===== config.mk =====
export PLATFORM = ihp-sg13g2
export DESIGN_NAME = dmem_port_arbiter
export DESIGN_NICKNAME = d
export VERILOG_FILES = /design/src/rtl/dmem_arb_pkg.sv /design/src/rtl/dmem_port_mux.sv /design/src/rtl/dmem_port_arbiter.sv
export SDC_FILE = /design/constraint.sdc
export NUM_CORES = 1
export LEC_CHECK = 0
export ABC_AREA = 1
export BUFFER_PORTS_ARGS = -buffer_cell sg13g2_buf_2
export CAP_MARGIN = 0
export CELL_PAD_IN_SITES_DETAIL_PLACEMENT = 0
export CELL_PAD_IN_SITES_GLOBAL_PLACEMENT = 2
export CORE_ASPECT_RATIO = 0.8
export CORE_MARGIN = 24
export CORE_UTILIZATION = 22
export CTS_CLUSTER_SIZE = 7
export DETAILED_ROUTE_END_ITERATION = 8
export PLACE_DENSITY = 0.88
export SLEW_MARGIN = 20
export SYNTH_ARGS = -nofsm -noshare
export SYNTH_HDL_FRONTEND = slang
export SYNTH_SLANG_ARGS = --single-unit

===== constraint.sdc =====
create_clock -name DMEM_ARB_clk -period 1.9 [get_ports DMEM_ARB_clk]
set_clock_uncertainty 0.05 [all_clocks]
set_input_delay 0.19 -clock DMEM_ARB_clk [delete_from_list [all_inputs] [get_ports DMEM_ARB_clk]]
set_output_delay 0.19 -clock DMEM_ARB_clk [all_outputs]
set_load 0.02 [all_outputs]

===== src/rtl/dmem_arb_pkg.sv =====
// Shared types and constants for the data-RAM port arbiter.
package dmem_arb_pkg;

  typedef enum logic [1:0] {
    ARB_CPU      = 2'd0,
    ARB_HOST_ACC = 2'd1,
    ARB_HOST_RSP = 2'd2
  } arb_state_e;

  localparam logic [3:0]  WSTRB_FULL   = 4'b1111;
  localparam int unsigned STARVE_CNT_W = 8;

endpackage


===== src/rtl/dmem_port_mux.sv =====
// RAM-side request mux: the CPU MEM stage drives the RAM unless the host owns it.
module dmem_port_mux
  import dmem_arb_pkg::*;
#(
  parameter int unsigned ADDR_W = 12
) (
  input  logic              host_sel,
  input  logic              cpu_req_M,
  input  logic              cpu_we_M,
  input  logic [ADDR_W-1:0] cpu_waddr,
  input  logic [31:0]       cpu_wdata_M,
  input  logic [3:0]        cpu_wstrb_M,
  input  logic              host_we,
  input  logic [ADDR_W-1:0] host_waddr,
  input  logic [31:0]       host_wdata,
  output logic              mem_en,
  output logic [3:0]        mem_we,
  output logic [ADDR_W-1:0] mem_addr,
  output logic [31:0]       mem_wdata
);

  // Select the RAM command source; host writes are always full-word.
  always_comb begin
    mem_en    = cpu_req_M;
    mem_we    = cpu_we_M ? cpu_wstrb_M : '0;
    mem_addr  = cpu_waddr;
    mem_wdata = cpu_wdata_M;
    if (host_sel) begin
      mem_en    = 1'b1;
      mem_we    = host_we ? WSTRB_FULL : '0;
      mem_addr  = host_waddr;
      mem_wdata = host_wdata;
    end
  end

endmodule


===== src/rtl/dmem_port_arbiter.sv =====
// Data-RAM port arbiter: CPU MEM stage by default, host accesses slotted into
// CPU-idle cycles or forced in after a starvation limit.
module dmem_port_arbiter
  import dmem_arb_pkg::*;
#(
  parameter int unsigned ADDR_W          = 12,
  parameter int unsigned HOST_STARVE_LIM = 8
) (
  input  logic              DMEM_ARB_clk,
  input  logic              DMEM_ARB_rst,
  input  logic              cpu_req_M,
  input  logic              cpu_we_M,
  input  logic [31:0]       cpu_addr_M,
  input  logic [31:0]       cpu_wdata_M,
  input  logic [3:0]        cpu_wstrb_M,
  output logic              cpu_stall,
  output logic [31:0]       cpu_rdata,
  input  logic              host_req,
  input  logic              host_we,
  input  logic [31:0]       host_addr,
  input  logic [31:0]       host_wdata,
  output logic              host_ack,
  output logic [31:0]       host_rdata,
  output logic              host_rvalid,
  output logic              mem_en,
  output logic [3:0]        mem_we,
  output logic [ADDR_W-1:0] mem_addr,
  output logic [31:0]       mem_wdata,
  input  logic [31:0]       mem_rdata
);

  localparam logic [STARVE_CNT_W-1:0] STARVE_LIM = STARVE_CNT_W'(HOST_STARVE_LIM);
  localparam logic [STARVE_CNT_W-1:0] STARVE_MAX = '1;

  arb_state_e              state;
  arb_state_e              state_nxt;
  logic [STARVE_CNT_W-1:0] starve_cnt;
  logic                    cpu_rd_q;
  logic                    host_rd_pend;
  logic                    host_sel;
  logic                    host_win;
  logic [ADDR_W-1:0]       cpu_waddr;
  logic [ADDR_W-1:0]       host_waddr;
  logic                    addr_unused;

  // Word addresses alias above ADDR_W+1; the byte offset belongs to MEM_WB alignment.
  assign cpu_waddr   = cpu_addr_M[ADDR_W+1:2];
  assign host_waddr  = host_addr[ADDR_W+1:2];
  assign addr_unused = ^{cpu_addr_M[31:ADDR_W+2], cpu_addr_M[1:0],
                         host_addr[31:ADDR_W+2], host_addr[1:0]};

  assign host_win = host_req && (!cpu_req_M || (starve_cnt >= STARVE_LIM));

  // State register.
  always_ff @(posedge DMEM_ARB_clk) begin
    if (DMEM_ARB_rst) state <= ARB_CPU;
    else              state <= state_nxt;
  end

  // Next state: host slot is always ACC then RSP, so it never wins twice in a row.
  always_comb begin
    state_nxt = state;
    case (state)
      ARB_CPU:      if (host_win) state_nxt = ARB_HOST_ACC;
      ARB_HOST_ACC: state_nxt = ARB_HOST_RSP;
      ARB_HOST_RSP: state_nxt = ARB_CPU;
      default:      state_nxt = ARB_CPU;
    endcase
  end

  // Outputs decoded from the current state.
  always_comb begin
    host_sel  = (state == ARB_HOST_ACC);
    host_ack  = host_sel;
    cpu_stall = host_sel && cpu_req_M;
  end

  // Count consecutive cycles the host lost to a busy CPU.
  always_ff @(posedge DMEM_ARB_clk) begin
    if (DMEM_ARB_rst || !host_req) begin
      starve_cnt <= '0;
    end else if (state == ARB_CPU) begin
      if (host_win)                      starve_cnt <= '0;
      else if (starve_cnt != STARVE_MAX) starve_cnt <= starve_cnt + 1'b1;
    end
  end

  // Read-return bookkeeping for both requesters; host_we is latched in ACC
  // because the host may change it once it has seen host_ack.
  always_ff @(posedge DMEM_ARB_clk) begin
    if (DMEM_ARB_rst) begin
      cpu_rd_q     <= 1'b0;
      host_rd_pend <= 1'b0;
      host_rvalid  <= 1'b0;
      host_rdata   <= '0;
    end else begin
      cpu_rd_q     <= !host_sel && cpu_req_M && !cpu_we_M;
      host_rd_pend <= host_sel && !host_we;
      host_rvalid  <= (state == ARB_HOST_RSP) && host_rd_pend;
      if ((state == ARB_HOST_RSP) && host_rd_pend) host_rdata <= mem_rdata;
    end
  end

  assign cpu_rdata = cpu_rd_q ? mem_rdata : '0;

  dmem_port_mux #(
    .ADDR_W(ADDR_W)
  ) u_port_mux (
    .host_sel    (host_sel),
    .cpu_req_M   (cpu_req_M),
    .cpu_we_M    (cpu_we_M),
    .cpu_waddr   (cpu_waddr),
    .cpu_wdata_M (cpu_wdata_M),
    .cpu_wstrb_M (cpu_wstrb_M),
    .host_we     (host_we),
    .host_waddr  (host_waddr),
    .host_wdata  (host_wdata),
    .mem_en      (mem_en),
    .mem_we      (mem_we),
    .mem_addr    (mem_addr),
    .mem_wdata   (mem_wdata)
  );

endmodule


==> flow_metrics.tcl, run 1 <==
set metrics [dict create \
    status "completed" \
    postCtsHoldBufs 0 \
    critical_path.reg2reg.endpoint "starve_cnt[0]$_SDFFE_PP0P_" \
    nWellTaps 0 \
    r2r_slack_ns 0.64 \
    groute.usage.overall_pct 5.851 \
    route.detailed.wl_per_inst_um 27.47 \
    max_freq_mhz 604.3 \
    power_leakage_nw 899.0 \
    cpMostUsedCell "sg13g2_buf_2" \
    max-vdd-ir-drop_uv 6819 \
    clk-insertion-delay-late_ns 0.17 \
    hold_start "host_we" \
    layout_commonest_cell "sg13g2_buf_2" \
    worst_hold_path_type "input pin to flop" \
    synth_cell_types 21 \
    tritoncts.num_buffers 9 \
    crit_chain "inv_1 -> nor2_1 -> buf_2 -> buf_1 -> mux2_1 -> buf_2" \
    grt_antenna_before_repair 0 \
    vias_per_cell 4.647 \
    transition_time_at_the_pin_with_the_least_slew_margin_ns 0.3116 \
    power.total_w 0.002249 \
    critical-path-top-delay-family "buffers and inverters" \
    worstSetupEndpointType "primary output" \
    setup_total_negative_slack_ns 0 \
    post-cts-setup-buffers 0 \
    r2r-start "starve_cnt[1]$_SDFFE_PP0P_" \
    cell_types_occupying_the_most_area_after_synthesis "sg13g2_dfrbpq_1, sg13g2_mux2_1, sg13g2_inv_1" \
    timing.max_cap.violations 0 \
    wire_length_of_the_first_global_routing_pass_mm 24.98 \
    cts.clk_slew.worst_paths_ns 0.03 \
    n_antenna_cell 0 \
    timing.hold.worst_path_depth 2 \
    timing.final.setup_violations 0 \
    timing.slew.headroom_pct 87.57 \
    rows 34 \
    max-clock-path-buffers 2 \
    share_seq_of_total_power_pct 57.6 \
    drt_pass1_iterations 4 \
    postLayoutCoreUtil_pct 36.17 \
    core_region_area_um2 21530 \
    first_iter_violations 111 \
    layout-drive-gt1-share_pct 39.27 \
    internal_power_w 0.001817 \
    cts-resized-gates 0 \
    critical_path.n_buffers_inverters 4 \
    worst_path_max_delay_cell "sg13g2_nor2_1" \
    slew_viol_final 0 \
    ios 286 \
    detail_route.wirelength_mm 18.05 \
    die_y_um 182.0 \
    worst-endpoint-arrival_ns 1.41 \
    ctsHtreeMaxLevel 3 \
    cp-start-kind "flop" \
    ys_ff_latch 45 \
    route.metal3.wl_mm 8.880 \
    metal4_wire_len_um 156 \
    share_comb_of_total_power_pct 15.8 \
    top_layer "Metal4" \
    synth_top_cell_by_area "sg13g2_dfrbpq_1" \
    net-switching-power_w 0.0004314 \
    final_antenna_net_count 0 \
    fin_crit_ns 1.655 \
    synthToLayoutAreaGrowth_pct 57.62 \
    routabilityCongestion 0.6146 \
    post-dp-hpwl_mm 16.02 \
    die-width_um 215.5 \
    port_buffers 245 \
    synthesis.yosys.warnings 1 \
    rsz0062_at_grt "false" \
    initial_utilization_pct 22.95 \
    worst-path-max-fanout 8 \
    syn-instance-count 343 \
    cp_slowest_stage_delay_ns 0.25 \
    clock-root-buffer "sg13g2_buf_8" \
    design.final.nets 826 \
    criticalPathCategory "flop to primary output" \
    fin_crit_sh_pct 87.09 \
    fillCellCount 1434 \
    switching_share_pct 19.18 \
    cp_data_required_time_ns 1.66 \
    final-hold-violation-count 0 \
    grt_start_max_net_pins 9 \
    seq_area_frac_synth_pct 44.62 \
    mostFrequentLayoutCells "sg13g2_buf_2, sg13g2_inv_1, sg13g2_nand2_1, sg13g2_dfrbpq_1, sg13g2_tiehi" \
    cts_sinks 45 \
    synth.avg_cell_area_um2 14.40 \
    r2r.worst_path.cells 7 \
    vias 3053 \
    netlist_area_um2 4941 \
    grt_overflow 0 \
    die_area_um2 39240 \
    max_fanout_violation_count 0 \
    pwr-share-clk_pct 26.6 \
    final.hold.worst_slack_ns 0.1002 \
    power-per-cell-area_nw_per_um2 288.8 \
    grt_pass1_vias 3347 \
    hold-path-endpoint "host_rd_pend$_SDFF_PP0_" \
    metal2_length_mm 9.011 \
    remaining_drc_errors 0 \
    yosysTopAreaCellShare_pct 44.62 \
    clock_tree_from_tritoncts "done" \
]
[worst register-to-register path, stage delays in order, from the launching register on]
cell             delay, ns
sg13g2_dfrbpq_1       0.22
sg13g2_nand3_1        0.18
sg13g2_nor3_2         0.16
sg13g2_nand3_1        0.22
sg13g2_buf_1          0.15
sg13g2_nand3_1        0.05
sg13g2_nand2_1        0.05
sg13g2_nor2_1         0.05
[through the flow]
step	setup WS [ns]	std cells	area [um2]
2_1_floorplan	0.8938	387	5260
6_report	0.2453	657	7787
4_1_cts	0.1950	657	7787
5_1_grt	0.1073	657	7787
3_3_place_gp	0.3994	645	7559
3_5_place_dp	0.3925	645	7559
[sequential cells by signal (all words and copies together), names as in the netlist]
name / cells
host_rdata: 32
starve_cnt: 8
state: 2
cpu_rd_q: 1
host_rd_pend: 1
host_rvalid: 1
[power groups by stage]
stage	combinational [W]	clock (W)	sequential (W)
after CTS	0.000357	0.000627	0.00129
after global placement	0.000352	0	0.00131
final	0.000356	0.000599	0.00129
after detailed placement	0.000356	0	0.00131
after floorplan	0.000167	0	0.00131
after global routing	0.000387	0.000668	0.00129
[per-layer routing]
metal	global-route usage, %	up-vias
Metal5	0	-
Metal4	0	0
Metal3	10.50	14
Metal2	13.11	1328
Metal1	-	1711
[worst max-delay path by stage]
stage                           from             to  cells past startpoint  slack [ns]
2_1_floorplan  state[0]$_SDFFE_PP0P_  mem_wdata[27]                      5        0.89
3_3_place_gp   state[0]$_SDFFE_PP0P_  mem_wdata[15]                      6        0.40
3_5_place_dp   state[0]$_SDFFE_PP0P_    mem_addr[8]                      6        0.39
4_1_cts        state[0]$_SDFFE_PP0P_    mem_addr[8]                      6        0.20
5_1_grt        state[0]$_SDFFE_PP0P_   mem_wdata[2]                      6        0.11
6_report       state[0]$_SDFFE_PP0P_  mem_wdata[15]                      6        0.25
[cells by family (layout without fill, tap and decap cells)]
group / Yosys count / count (layout) / share of synthesized area (%)
AO/OA/AOI/OAI: 77 / 77 / 14.14
XOR/XNOR: 1 / 1 / 0.2938
buffers and inverters: 94 / 364 / 11.75
flip-flops: 45 / 45 / 44.62
multiplexers: 44 / 44 / 16.16
other: 1 / 45 / 0.1469
AND/OR/NAND/NOR: 81 / 81 / 12.89
[Yosys cell counts]
cell type        instances
sg13g2_inv_2             1
sg13g2_nand2_1          47
sg13g2_nand4_1           1
sg13g2_nor3_2            1
sg13g2_xor2_1            1
sg13g2_nor2_1           15
sg13g2_nor3_1            1
sg13g2_mux2_1           44
sg13g2_buf_4             2
sg13g2_a21oi_1          41
sg13g2_inv_1            71
sg13g2_dfrbpq_1         45
sg13g2_and3_1            1
sg13g2_tiehi             1
sg13g2_nor2b_1           1
sg13g2_nand2b_1          2
sg13g2_nand3_1          11
sg13g2_buf_1            13
sg13g2_buf_2             7
sg13g2_nor4_1            1
sg13g2_o21ai_1          36
[cell type report]
class / count / area (um2) / area share (%)
timing repair buffer: 280 / 2486 / 31.92
sequential: 45 / 2205 / 28.31
multi-input combinational: 203 / 2148 / 27.59
inverter: 72 / 393.7 / 5.056
tie: 45 / 326.6 / 4.194
clock buffer: 9 / 212.3 / 2.726
clock inverter: 3 / 16.33 / 0.2097
No activity file was read; power rests on OpenSTA's default activity.
==> run 2: changes to the inputs <==
GPL_TIMING_DRIVEN = 0   (was not set)
==> flow_metrics.tcl, run 2 (same netlist as run 1, synthesis figures left out) <==
set metrics [dict create \
    status "completed" \
    final.hold.worst_slack_ns 0.09619 \
    n_antenna_cell 0 \
    grt_pass1_vias 3506 \
    grt_start_max_net_pins 9 \
    worstSetupEndpointType "primary output" \
    grt_antenna_before_repair 0 \
    cts-resized-gates 0 \
    die_area_um2 39240 \
    routabilityCongestion 0.6084 \
    largestRegisters "host_rdata: 32 flops, starve_cnt: 8 flops, state: 2 flops" \
    switching_share_pct 19.48 \
    worst-endpoint-arrival_ns 1.28 \
    max_freq_mhz 657.6 \
    post-cts-setup-buffers 0 \
    timing.final.setup_violations 0 \
    cp_data_required_time_ns 1.66 \
    rsz0062_at_grt "false" \
    timing.hold.worst_path_depth 2 \
    grt_overflow 0 \
    core_region_area_um2 21530 \
    layout_commonest_cell "sg13g2_buf_2" \
    critical_path.reg2reg.endpoint "host_rdata[10]$_SDFFE_PP0P_" \
    clk-insertion-delay-late_ns 0.17 \
    tritoncts.num_buffers 9 \
    fin_crit_sh_pct 80.04 \
    drt_pass1_iterations 4 \
    vias 3116 \
    power_leakage_nw 894.1 \
    route.metal3.wl_mm 9.340 \
    remaining_drc_errors 0 \
    vias_per_cell 4.693 \
    post-place-ws_ns 0.5242 \
    synthToLayoutAreaGrowth_pct 59.02 \
    rows 34 \
    cp-start-kind "flop" \
    regMostFlops "host_rdata" \
    fin_crit_ns 1.521 \
    final-hold-violation-count 0 \
    r2r.worst_path.cells 8 \
    critical_path.endpoint "mem_wdata[15]" \
    clock_tree_from_tritoncts "done" \
    r2r-start "state[0]$_SDFFE_PP0P_" \
    max-vdd-ir-drop_uv 2676 \
    initial_utilization_pct 22.95 \
    worst-path-max-fanout 8 \
    postCtsHoldBufs 0 \
    internal_power_w 0.001820 \
    criticalPathCategory "flop to primary output" \
    share_comb_of_total_power_pct 16.1 \
    transition_time_at_the_pin_with_the_least_slew_margin_ns 0.2301 \
    metal2_length_mm 9.716 \
    timing.slew.headroom_pct 90.82 \
    max-clock-path-buffers 2 \
    post-dp-hpwl_mm 17.01 \
    ios 286 \
    groute.usage.overall_pct 6.262 \
    max_fanout_violation_count 0 \
    port_buffers 245 \
    layout-drive-gt1-share_pct 39.91 \
    wire_length_of_the_first_global_routing_pass_mm 26.69 \
    metal4_wire_len_um 12 \
    worst_hold_path_type "input pin to flop" \
    die-width_um 215.5 \
    mostFrequentLayoutCells "sg13g2_buf_2, sg13g2_inv_1, sg13g2_nand2_1, sg13g2_dfrbpq_1, sg13g2_tiehi" \
    detail_route.wirelength_mm 19.07 \
    r2r_slack_ns 0.65 \
    design.final.nets 833 \
    slew_viol_final 0 \
    power.total_w 0.002262 \
    nWellTaps 0 \
    clock-root-buffer "sg13g2_buf_8" \
    pwr-share-clk_pct 26.7 \
    setup_total_negative_slack_ns 0 \
    placedCellCount 652 \
    cts.clk_slew.worst_paths_ns 0.03 \
    power-per-cell-area_nw_per_um2 287.9 \
    first_iter_violations 95 \
    cts_sinks 45 \
    timing.max_cap.violations 0 \
    die_y_um 182.0 \
    fin_cells 664 \
    net-switching-power_w 0.0004406 \
    final_antenna_net_count 0 \
    flip_flop_count_of_the_largest_register_all_copies_and_words_added 32 \
    share_seq_of_total_power_pct 57.2 \
    route.detailed.wl_per_inst_um 28.72 \
    ctsHtreeMaxLevel 3 \
    critical_path_source "state[0]$_SDFFE_PP0P_" \
    postLayoutSetupSlackWorst_ns 0.3792 \
]
run 2: cell count changes in the layout (fill, tap and decap cells not counted):
cell,previous run,this run
sg13g2_buf_2,246,252
sg13g2_buf_4,1,2
run 2: cell type report:
type	instances	area (um2)
plain buffers	22	186.9
tie cells	45	326.6
clock buffers	9	212.3
multi-input cells	203	2148
inverters	72	393.7
clock inverters	3	16.33
repair buffers	265	2368
flip-flops and latches	45	2205
fillers	1441	13670
run 2: worst min path at each step:
stage	from	to	slack (ns)
detailed placement	host_rdata[18]$_SDFFE_PP0P_	host_rdata[18]$_SDFFE_PP0P_	0.23
finish	host_we	host_rd_pend$_SDFF_PP0_	0.1
CTS	host_we	host_rd_pend$_SDFF_PP0_	0.08
global placement	host_rdata[7]$_SDFFE_PP0P_	host_rdata[7]$_SDFFE_PP0P_	0.23
floorplan	DMEM_ARB_rst	host_rvalid$_SDFF_PP0_	0.20
global route	host_we	host_rd_pend$_SDFF_PP0_	0.08
run 2: routing by layer:
| layer | part of all wire [%] | vias up | track usage (%) |
|---|---|---|---|
| Metal2 | 51 | 1384 | 14.23 |
| Metal5 | 0 | - | 0 |
| Metal4 | 0.063 | 0 | 0 |
| Metal1 | - | 1724 | - |
| Metal3 | 49 | 8 | 11.08 |
run 2: critical path, stage by stage (launching register included):
cell             delay [ns]
sg13g2_dfrbpq_1        0.18
sg13g2_inv_1           0.04
sg13g2_nor2_1          0.05
sg13g2_buf_1           0.16
sg13g2_buf_2           0.14
sg13g2_buf_1           0.21
sg13g2_mux2_1          0.22
sg13g2_buf_2           0.11
run 2: metrics by stage:
| step | instance area (um2) | utilization, % |
|---|---|---|
| 2_1_floorplan | 5260 | - |
| 3_3_place_gp | 7483 | 34.75 |
| 3_5_place_dp | 7628 | 35.43 |
| 4_1_cts | 7856 | 36.49 |
| 5_1_grt | 7856 | 36.49 |
| 6_report | 7856 | 36.49 |
run 2: power groups by stage:
stage | Clock [W] | Combinational, W | Sequential (W)
2_1_floorplan | 0 | 0.000167 | 0.00131
3_3_place_gp | 0 | 0.000356 | 0.00131
3_5_place_dp | 0 | 0.000366 | 0.00131
4_1_cts | 0.000623 | 0.000367 | 0.00129
5_1_grt | 0.000659 | 0.000397 | 0.00129
6_report | 0.000604 | 0.000365 | 0.00129
